### src/rtl/uart_tx_frame.sv
// uart_tx_frame: configurable UART serialiser fed by a FWFT FIFO.
// In: clk_3125_tx, rst_n, tx_start, parity_type, ft_out, ft_empty.
// Out: rd_en (pop strobe), tx (line), tx_done (last frame clock), busy.
module uart_tx_frame #(
  parameter int CLKS_PER_BIT = 14,
  parameter int DATA_BITS    = 8,
  parameter int PARITY_EN    = 1,
  parameter int STOP_BITS    = 1,
  parameter int MSB_FIRST    = 1
) (
  input  logic                 clk_3125_tx,
  input  logic                 rst_n,
  input  logic                 tx_start,
  input  logic                 parity_type,
  input  logic [DATA_BITS-1:0] ft_out,
  input  logic                 ft_empty,
  output logic                 rd_en,
  output logic                 tx,
  output logic                 tx_done,
  output logic                 busy
);

  localparam int CW = (CLKS_PER_BIT < 2) ? 1 : $clog2(CLKS_PER_BIT);
  localparam logic [CW-1:0] LAST_CLK = CW'(CLKS_PER_BIT - 1);
  localparam logic [CW-1:0] PRE_CLK  = CW'(CLKS_PER_BIT - 2);
  localparam logic [3:0] LAST_DATA = 4'(DATA_BITS - 1);
  localparam logic [3:0] LAST_STOP = 4'(STOP_BITS - 1);

  if (CLKS_PER_BIT < 2) begin : g_bad_cpb
    $error("uart_tx_frame: CLKS_PER_BIT must be >= 2");
  end
  if (DATA_BITS < 5 || DATA_BITS > 9) begin : g_bad_db
    $error("uart_tx_frame: DATA_BITS must be 5..9");
  end
  if (PARITY_EN != 0 && PARITY_EN != 1) begin : g_bad_par
    $error("uart_tx_frame: PARITY_EN must be 0 or 1");
  end
  if (STOP_BITS != 1 && STOP_BITS != 2) begin : g_bad_stop
    $error("uart_tx_frame: STOP_BITS must be 1 or 2");
  end
  if (MSB_FIRST != 0 && MSB_FIRST != 1) begin : g_bad_ord
    $error("uart_tx_frame: MSB_FIRST must be 0 or 1");
  end

  typedef enum logic [2:0] {
    IDLE, START, DATA, PARITY, STOP
  } state_t;

  state_t               state_q, state_d;
  logic [CW-1:0]        clk_cnt_q, clk_cnt_d;
  logic [3:0]           bit_cnt_q, bit_cnt_d;
  logic [DATA_BITS-1:0] shreg_q, shreg_d;
  logic                 par_q, par_d;
  logic                 tx_d, rd_en_d, tx_done_d, busy_d;

  logic                 load_ok, load, cell_end, head;
  logic [DATA_BITS-1:0] shifted;

  assign load_ok  = tx_start && !ft_empty;
  assign cell_end = (clk_cnt_q == LAST_CLK);

  // Next data bit is always at the head; shreg moves it along.
  assign head    = (MSB_FIRST != 0) ? shreg_q[DATA_BITS-1]
                                    : shreg_q[0];
  assign shifted = (MSB_FIRST != 0) ? (shreg_q << 1)
                                    : (shreg_q >> 1);

  always_comb begin
    state_d   = state_q;
    clk_cnt_d = clk_cnt_q;
    bit_cnt_d = bit_cnt_q;
    shreg_d   = shreg_q;
    par_d     = par_q;
    tx_d      = tx;
    rd_en_d   = 1'b0;
    tx_done_d = 1'b0;
    busy_d    = busy;
    load      = 1'b0;

    unique case (state_q)
      IDLE: begin
        load = load_ok;
      end
      START: begin
        clk_cnt_d = clk_cnt_q + 1'b1;
        if (cell_end) begin
          state_d   = DATA;
          clk_cnt_d = '0;
          bit_cnt_d = '0;
          tx_d      = head;
          shreg_d   = shifted;
        end
      end
      DATA: begin
        clk_cnt_d = clk_cnt_q + 1'b1;
        if (cell_end) begin
          clk_cnt_d = '0;
          if (bit_cnt_q == LAST_DATA) begin
            bit_cnt_d = '0;
            if (PARITY_EN != 0) begin
              state_d = PARITY;
              tx_d    = par_q;
            end else begin
              state_d = STOP;
              tx_d    = 1'b1;
            end
          end else begin
            bit_cnt_d = bit_cnt_q + 1'b1;
            tx_d      = head;
            shreg_d   = shifted;
          end
        end
      end
      PARITY: begin
        clk_cnt_d = clk_cnt_q + 1'b1;
        if (cell_end) begin
          state_d   = STOP;
          clk_cnt_d = '0;
          bit_cnt_d = '0;
          tx_d      = 1'b1;
        end
      end
      STOP: begin
        clk_cnt_d = clk_cnt_q + 1'b1;
        // Registered pulse, so raise it one clock early.
        tx_done_d = (bit_cnt_q == LAST_STOP) &&
                    (clk_cnt_q == PRE_CLK);
        if (cell_end) begin
          clk_cnt_d = '0;
          if (bit_cnt_q == LAST_STOP) begin
            bit_cnt_d = '0;
            if (load_ok) begin
              load = 1'b1;
            end else begin
              state_d = IDLE;
              busy_d  = 1'b0;
              tx_d    = 1'b1;
            end
          end else begin
            bit_cnt_d = bit_cnt_q + 1'b1;
          end
        end
      end
      default: begin
        state_d   = IDLE;
        clk_cnt_d = '0;
        bit_cnt_d = '0;
        tx_d      = 1'b1;
        busy_d    = 1'b0;
      end
    endcase

    if (load) begin
      shreg_d   = ft_out;
      par_d     = (^ft_out) ^ parity_type;
      rd_en_d   = 1'b1;
      tx_d      = 1'b0;
      busy_d    = 1'b1;
      state_d   = START;
      clk_cnt_d = '0;
      bit_cnt_d = '0;
    end
  end

  always_ff @(posedge clk_3125_tx or negedge rst_n) begin
    if (!rst_n) begin
      state_q   <= IDLE;
      clk_cnt_q <= '0;
      bit_cnt_q <= '0;
      shreg_q   <= '0;
      par_q     <= 1'b0;
      tx        <= 1'b1;
      rd_en     <= 1'b0;
      tx_done   <= 1'b0;
      busy      <= 1'b0;
    end else begin
      state_q   <= state_d;
      clk_cnt_q <= clk_cnt_d;
      bit_cnt_q <= bit_cnt_d;
      shreg_q   <= shreg_d;
      par_q     <= par_d;
      tx        <= tx_d;
      rd_en     <= rd_en_d;
      tx_done   <= tx_done_d;
      busy      <= busy_d;
    end
  end

endmodule

### config.mk
export PLATFORM = asap7
export DESIGN_NAME = uart_tx_frame
export DESIGN_NICKNAME = d
export VERILOG_FILES = /design/src/rtl/uart_tx_frame.sv
export SDC_FILE = /design/constraint.sdc
export NUM_CORES = 1
export LEC_CHECK = 0
export BUFFER_PORTS_ARGS = -buffer_cell BUFx2_ASAP7_75t_R
export CAP_MARGIN = 15
export CORE_ASPECT_RATIO = 0.5
export CORE_MARGIN = 1
export CORE_UTILIZATION = 61
export CORNER = TC
export CTS_BUF_LIST = BUFx2_ASAP7_75t_R BUFx4_ASAP7_75t_R BUFx8_ASAP7_75t_R
export DETAILED_ROUTE_END_ITERATION = 8
export PLACE_DENSITY = 0.86
export SLEW_MARGIN = 10
export SYNTH_ARGS = -nofsm -noshare
export SYNTH_HDL_FRONTEND = slang
export SYNTH_SLANG_ARGS = --single-unit
### constraint.sdc
# times in ps, capacitances in fF
create_clock -name clk_3125_tx -period 420 [get_ports clk_3125_tx]
set_input_delay 21 -clock clk_3125_tx [delete_from_list [all_inputs] [get_ports clk_3125_tx]]
set_output_delay 21 -clock clk_3125_tx [all_outputs]
set_load 0.5 [all_outputs]
==> results of run 1 <==
==> Yosys cell counts (3+ instances only) <==
library cell	n	area share (%)
AND2x2	8	3.0
AND3x1	5	1.9
AND4x1	6	2.6
AO21x1	7	2.6
AO22x2	8	5.0
AO32x1	3	1.5
AOI21x1	11	5.5
AOI22x1	3	1.9
BUFx6f	6	3.8
DFFASRHQNx1	24	39
INVx1	19	3.6
NAND2x1	11	4.2
NOR2x1	5	1.9
NOR2x2	3	1.9
OA211x2	4	2.0
OA21x2	8	3.5
OR3x1	5	1.9
XNOR2x2	8	5.5
==> logic make-up after synthesis <==
kind of cell / synth area share [%]
buffers and inverters: 9.14
and+or+nand+nor: 20.3
xor gates and xnor gates: 6.24
DFF: 39.3
other: 0.189
AOI/OAI and AO/OA: 24.8
==> cell type report <==
type	count	share of cell area (%)
clock buffer	3	0.821
clock inverter	1	0.274
inverter	20	3.34
multi-input combinational	107	44.6
sequential	24	34.2
tap	30	3.28
tie	24	3.94
timing repair buffer	35	9.58
==> metrics by stage <==
step           hold slack, ps  setup slack (ps)  area [um^2]
2_1_floorplan           -5.67               161         24.1
3_3_place_gp             41.5               127         25.0
3_5_place_dp             41.7               125         25.0
4_1_cts                 0.300               115         26.2
5_1_grt                  1.86               105         26.6
6_report                 4.21               111         26.6
==> metal layers <==
layer  GRT usage (%)  vias to the layer above
M7                 0                        -
M6                 0                        0
M5              1.77                        0
M4              3.05                       12
M3              16.0                      141
M2              19.0                      897
M1                 -                      641
==> final timing paths <==
path	start	endpoint	slack (ps)	cells past startpoint
max	bit_cnt_q[0]	state_q[0]	111	5
min	ft_out[2]	shreg_q[2]	4	3
max reg2reg	bit_cnt_q[0]	state_q[0]	111	5
min reg2reg	tx	tx	56	1
max in group asynchronous	rst_n	clk_cnt_q[0]	348	5
min in group asynchronous	rst_n	tx	14	5
==> critical path, stage by stage, from the launching register on <==
cell	delay (ps)
DFFASRHQNx1	84
AND4x1	46
AND4x1	38
OA21x2	63
AO21x1	31
AO32x1	24
==> state kept, by name, summed over array words and instances, names as in the netlist <==
| name | cells |
|---|---|
| state_q | 3 |
| clk_cnt_q | 4 |
| bit_cnt_q | 4 |
| tx | 1 |
| shreg_q | 8 |
| rd_en | 1 |
| tx_done | 1 |
| par_q | 1 |
| busy | 1 |
==> report_power, final <==
group	internal (mW)	leakage [nW]	switching [mW]
Sequential	0.100	3.91	0.0347
Clock	0.00847	0.281	0.0220
Combinational	0.104	13.6	0.106
==> results.cfg, run 1 <==
[status]
status = finished, final reports clean

[global_route]
grt_max_degree = 24
grt_pass1_wl_um = 710
gr-total-overflow = 0
grt_pass1_vias = 1517
track_usage_pct = 8.14

[pwr]
power_density_nw_per_um2 = 14100
finalPower_mw = 0.375
p_leak_nw = 17.8
peakVddDrop_mv = 3.28

[route]
top_layer = M5
m3_length_um = 225
dr.pass1.iters = 4
wl_m2_um = 147
num_vias = 1691
wl_m4_um = 59
drc_errors = 0
dr.first_iter.drc_count = 7
wire_per_inst_um = 1.81
wl_um = 441
ant_nets = 0
routed_via_density = 6.93

[placement]
post-dp-hpwl_um = 284
portBuffers = 16
gp_congestion = 0.564
dp.cells = 221

[synthesis]
syn_inst = 160
synth.distinct_cells = 31
synth-async-reset-ratio_pct = 100
ys.flop_type = DFFASRHQNx1
yosysWarningCount = 1
synth-seq-area-share_pct = 39.3
syn_area_um2 = 23.1
ys_ff_latch = 24
synth.avg_cell_area_um2 = 0.145

[sta]
setup_tns_ps = 0
drv_slew = 0
fin_crit_ps = 309
fmax_ghz = 3.24
maxSlewHeadroom_pct = 65.3
post-route-period-util_pct = 73.5
grt_setup_unrepaired = false
setup_viol = 0
finalHoldViolCount = 0
fin_skew_ps = 4.65
worst_slew_pin_slew_ps = 111

[clock_tree]
cts_tree = built
ctsResizeCount = 0
htreeDepth = 1
hold_buffers = 13
cts-root-buf = BUFx2
cts.sinks = 24
cts_buffers = 3
clkLatencyLatePin_ps = 51
clock_path_buffers = 2
cts.clk_slew.worst_paths_ps = 44
cts_setup_buffers = 0

[finish]
area_growth_pct = 15.1
area.sequential_um2 = 9.10
layout_commonest_cell = BUFx2
stdcell_count = 244
n_fill_cell = 151
diodes = 0
multi_input_area_um2 = 11.9
mostFrequentLayoutCells = BUFx2 (38), DFFASRHQNx1 (24), TIEHIx1 (24), INVx1 (19)
nNetsFinal = 228
layout-drive-gt1-share_pct = 38.3
post-route-util_pct = 76.1

[floorplan]
dieArea_um2 = 68.1
rows = 15
fp.dieH_um = 6.36
die_x_um = 10.7
pin_count = 17
core-area_um2 = 35.0
initial_core_util_pct = 66.1

[worst_setup_path]
cp_data_required_time_ps = 456
end_kind = flop
worstSetupPathType = reg -> reg
cp-start-kind = flop
crit_fanout = 22
cp.arrival_ps = 344

[min_path]
hp-class = in -> reg

[job]
drv_cap = 0
Note: power is estimated with default switching activity, not from simulation.
==> inputs of run 2 (changes only) <==
ABC_AREA = 1   (was unset)
CORE_UTILIZATION = 55   (was 61)
PLACE_DENSITY = 0.82   (was 0.86)
clock period = 270 ps   (was 420 ps; I/O delays follow)
==> run 2 against run 1 <==
Net effect:
- the run now ends with setup timing unresolved
- critical path type unchanged
- largest power group unchanged
- register-to-register slack got worse by 130 ps
- worst hold slack improved by 3.1 ps
- critical endpoint is now shreg_q[4]
- critical path depth is 4 higher
==> results.cfg, run 2 <==
[sta]
finalHoldViolCount = 0
timing.hold.ws_ps = 7.35
setup_tns_ps = -117
fin_crit_ps = 286
worst_slew_pin_slew_ps = 102
grt_setup_unrepaired = true
setup_viol = 15
post-route-period-util_pct = 106
setup_slack_ps = -16.2
maxSlewHeadroom_pct = 68.2
drv_slew = 0
fin_skew_ps = 5.95
fmax_ghz = 3.49

[synthesis]
synth-seq-area-share_pct = 35.0
ys.flop_type = DFFASRHQNx1
syn_area_um2 = 26.0
ys_ff_latch = 24
yosysTopAreaCell = DFFASRHQNx1
yosysMostFrequentCell = NAND2x1
synth.avg_cell_area_um2 = 0.131
yosys-top-cells-count = NAND2x1 (38), INVx1 (31), OAI21x1 (25)
yosysWarningCount = 1
syn_inst = 198
synth-async-reset-ratio_pct = 100
synth.distinct_cells = 25
synthTopCellsByArea = DFFASRHQNx1 (35%), NAND2x1 (13%), OAI21x1 (11%), NAND3x1 (6.2%), INVx1 (5.2%)
synth_top_area_share_pct = 35.0

[placement]
dpl_cell_area_um2 = 32.7
portBuffers = 16
gp_congestion = 0.563
post-dp-hpwl_um = 373
pre_cts_slack_ps = -17.7

[floorplan]
fp.dieH_um = 6.86
core-area_um2 = 44.4
dieArea_um2 = 80.5
die_x_um = 11.7
pin_count = 17
initial_core_util_pct = 58.7
rows = 17

[clock_tree]
cts.clk_slew.worst_paths_ps = 44
clock_path_buffers = 2
cts_buffers = 3
clkLatencyLatePin_ps = 53
cts_tree = built
cts-root-buf = BUFx2
htreeDepth = 1
cts.sinks = 24

[route]
wl_m4_um = 59
ant_nets = 0
num_vias = 2090
drc_errors = 0
m3_length_um = 302
dr.first_iter.drc_count = 20
dr.pass1.iters = 4
wl_um = 558
wl_m2_um = 186
routed_via_density = 6.17
wire_per_inst_um = 1.65

[pwr]
power_density_nw_per_um2 = 24000
p_int_mw = 0.440
switching_power_mw = 0.426
power.share.clock_pct = 5.5
combPwrFrac_pct = 75.7
peakVddDrop_mv = 8.46
p_sw_share_pct = 49.2
p_leak_nw = 28.6
finalPower_mw = 0.866
p_seq_share_pct = 18.8

[finish]
diodes = 0
area_growth_pct = 38.9
largest_reg_flops = 8
mostFrequentLayoutCells = BUFx3 (44), BUFx2 (33), INVx1 (27), NAND2x1 (27), OAI21x1 (25)
top_register = shreg_q
layout_commonest_cell = BUFx3
layout-drive-gt1-share_pct = 42.0
largestRegisters = shreg_q x8, bit_cnt_q x4, clk_cnt_q x4
design_area_um2 = 36.2
nNetsFinal = 319

[global_route]
grt_pass1_wl_um = 861
gr-total-overflow = 0
grt_max_degree = 24
track_usage_pct = 8.31
grt_pass1_vias = 1943

[worst_setup_path]
rr_endpoint = shreg_q[4]
cp-startpoint = state_q[1]
crit_fanout = 4
crit_end = shreg_q[4]
cp_data_required_time_ps = 310
end_kind = flop
rrSetupSlack_ps = -16
reg2regPathDepth = 9
cp-start-kind = flop
cp.arrival_ps = 326
r2r_start = state_q[1]
worstSetupPathType = reg -> reg

[job]
drv_cap = 0

[status]
status = finished, violations left
violations = setup timing

[min_path]
hp-class = in -> reg
run 2: logic make-up (layout without fill, tap and decap cells):
kind of cell | Yosys count | after routing | share of synthesized area, %
and+or+nand+nor | 81 | 81 | 32.7
buffers and inverters | 37 | 120 | 7.00
xor gates and xnor gates | 8 | 8 | 4.93
other | 1 | 24 | 0.168
DFF | 24 | 24 | 35.0
AOI/OAI and AO/OA | 47 | 48 | 20.3
run 2: per-layer routing:
layer  global-route usage [%]  up-vias  share of wire [%]
M1                          -      817                  -
M2                       18.2     1132                 33
M3                       17.9      129                 54
M4                       2.34       12                 11
M5                       1.72        0                1.8
M6                          0        0                  0
M7                          0        -                  0
run 2: power by group through the flow:
stage	logic [mW]	registers [mW]	clock network [mW]
2_1_floorplan	0.369	0.176	0
3_3_place_gp	0.535	0.164	0
3_5_place_dp	0.541	0.164	0
4_1_cts	0.614	0.161	0.0478
5_1_grt	0.678	0.165	0.0497
6_report	0.656	0.163	0.0475
run 2: worst min path at each step:
stage,start,to,slack [ps],depth (start not counted)
6_report,ft_out[0],shreg_q[0],7,5
5_1_grt,ft_out[0],shreg_q[0],8,5
2_1_floorplan,rst_n,tx,-13,0
3_3_place_gp,rst_n,shreg_q[4],33,1
3_5_place_dp,rst_n,shreg_q[5],34,1
4_1_cts,rst_n,tx,5,5
run 2: timing repair:
action / in CTS / in global routing
setup endpoints to repair: 16 / 17
pin swaps: 12 / 19
setup buffers: 8 / 3
cloned: 1 / 0
hold buffers: 14 / 0
resized for setup: 6 / 12
hold endpoints to repair: 32 / 0
run 2: stage by stage:
stage / utilization, % / instances
after floorplan: - / 221
after global placement: 73.6 / 309
after detailed placement: 73.6 / 309
after CTS: 79.4 / 336
after global routing: 81.5 / 339
final: 81.5 / 339
run 2: worst max-delay path, cell delays in order, from the launching register on:
cell,delay [ps]
DFFASRHQNx1,84
NAND2x2,20
NOR2x1,20
INVx2,13
OAI21x1,30
NOR2x2,22
AOI21x1,27
BUFx6f,29
NAND2x2,10
NAND2x1,15
run 2: cell type report:
type                       count  area, um^2
multi-input combinational    137        16.1
sequential                    24        9.10
fill                         149        8.21
timing repair buffer          80        6.91
inverter                      36        1.75
tie                           24        1.05
tap                           34       0.991
clock buffer                   3       0.219
clock inverter                 1      0.0729
==> inputs of run 3 (changes only) <==
CORE_UTILIZATION = 61   (was 55)
PLACE_DENSITY = 0.86   (was 0.82)
clock period = 340 ps   (was 270 ps; I/O delays follow)
==> run 3 against run 2 <==
Net effect:
- the run now ends clean
- register-to-register slack better by 44 ps
- sequential share of layout area up 4.7 points
- clock-buffer cell count unchanged
- power down 41%
- largest cell class unchanged
==> results.cfg, run 3 (synthesis gave the netlist of run 2 again) <==
[finish]
largestRegisters = shreg_q x8, bit_cnt_q x4, clk_cnt_q x4
nNetsFinal = 269
top_register = shreg_q
area_growth_pct = 17.1
diodes = 0
layout_commonest_cell = NAND2x1
stdcell_count = 287
mostFrequentLayoutCells = NAND2x1 (38), INVx1 (31), BUFx2 (27), OAI21x1 (25)
layout-drive-gt1-share_pct = 23.9
post-route-util_pct = 76.8
design_area_um2 = 30.5
largest_reg_flops = 8

[sta]
grt_setup_unrepaired = false
finalHoldViolCount = 0
fin_skew_ps = 7.33
post-route-period-util_pct = 91.9
timing.hold.ws_ps = 0.125
worst_slew_pin_slew_ps = 102
drv_slew = 0
setup_viol = 0
maxSlewHeadroom_pct = 68.1
fin_crit_ps = 313
setup_slack_ps = 27.4
fmax_ghz = 3.20
setup_tns_ps = 0

[worst_setup_path]
rrSetupSlack_ps = 27
cp_data_required_time_ps = 380
crit_fanout = 9
reg2regPathDepth = 9
worstPathCellList = NAND2x2 > NOR2x1 > INVx1 > OAI21x1 > NAND2x2 > INVx3 > OAI21x1 > NAND2x1 > NAND2x1
cp_slowest_stage_delay_ps = 90
end_kind = flop
slowest_stage = DFFASRHQNx1
cp.arrival_ps = 353
worstSetupPathType = reg -> reg
cp-start-kind = flop

[global_route]
track_usage_pct = 8.20
grt_pass1_wl_um = 774
gr-total-overflow = 0
grt_max_degree = 24
grt_pass1_vias = 1732

[clock_tree]
cts_buffers = 3
htreeDepth = 1
cts_tree = built
cts.clk_slew.worst_paths_ps = 47
cts.sinks = 24
clkLatencyLatePin_ps = 53
ctsResizeCount = 0
clock_path_buffers = 2
hold_buffers = 8
cts_setup_buffers = 0
cts-root-buf = BUFx2

[route]
routed_via_density = 6.38
wl_um = 437
dr.pass1.iters = 2
num_vias = 1832
wire_per_inst_um = 1.52
ant_nets = 0
dr.first_iter.drc_count = 45
drc_errors = 0

[floorplan]
pin_count = 17
rows = 16
die_x_um = 11.2
core-area_um2 = 39.7
dieArea_um2 = 74.4
fp.dieH_um = 6.62
initial_core_util_pct = 65.6

[status]
status = finished, final reports clean

[pwr]
peakVddDrop_mv = 5.80
finalPower_mw = 0.515
p_leak_nw = 20.3
power_density_nw_per_um2 = 16900

[placement]
gp_congestion = 0.534
portBuffers = 16
post-dp-hpwl_um = 337
dpl_cell_area_um2 = 29.6
dp.cells = 275
pre_cts_slack_ps = 35.3

[job]
drv_cap = 0

[min_path]
whs_path_depth = 5
hp-class = in -> reg
[run 3: cell types whose count changed in the layout (fill, tap and decap cells not counted), sizes merged]
cell / before / now
BUF: 83 / 34
AOI21: 8 / 7
[run 3: final timing paths]
check	startpoint	end
hold / removal	ft_out[4]	shreg_q[4]
max in group asynchronous	rst_n	clk_cnt_q[0]
setup / recovery	state_q[0]	shreg_q[3]
hold reg to reg	shreg_q[0]	shreg_q[0]
min in group asynchronous	rst_n	tx
setup reg to reg	state_q[0]	shreg_q[3]
[run 3: power breakdown]
| part | switching (mW) | total (mW) | internal, mW | leakage [nW] |
|---|---|---|---|---|
| Clock | 0.0274 | 0.0379 | 0.0105 | 0.281 |
| Sequential | 0.0247 | 0.134 | 0.109 | 3.80 |
| Combinational | 0.222 | 0.343 | 0.121 | 16.2 |
[run 3: layout make-up]
| class | count | area (um^2) |
|---|---|---|
| Clock buffer | 3 | 0.219 |
| Tie cell | 24 | 1.05 |
| Fill cell | 194 | 9.19 |
| Multi-Input combinational cell | 136 | 15.1 |
| Inverter | 36 | 1.68 |
| Timing Repair Buffer | 31 | 2.36 |
| Clock inverter | 1 | 0.0729 |
| Sequential cell | 24 | 9.10 |
| Tap cell | 32 | 0.933 |
[run 3: routing by layer]
metal / up-vias / global-route usage, % / wire length (um)
M6: 0 / 0 / 0
M3: 111 / 16.7 / 214
M5: 0 / 1.98 / 11
M1: 715 / - / -
M7: - / 0 / 0
M4: 13 / 2.96 / 49
M2: 993 / 18.3 / 161
[run 3: critical path: cells and delay by family, from the launching register on]
family,cells,cell delay (ps)
buffers and inverters,2,47
and+or+nand+nor,5,112
AOI/OAI and AO/OA,2,46
DFF,1,90
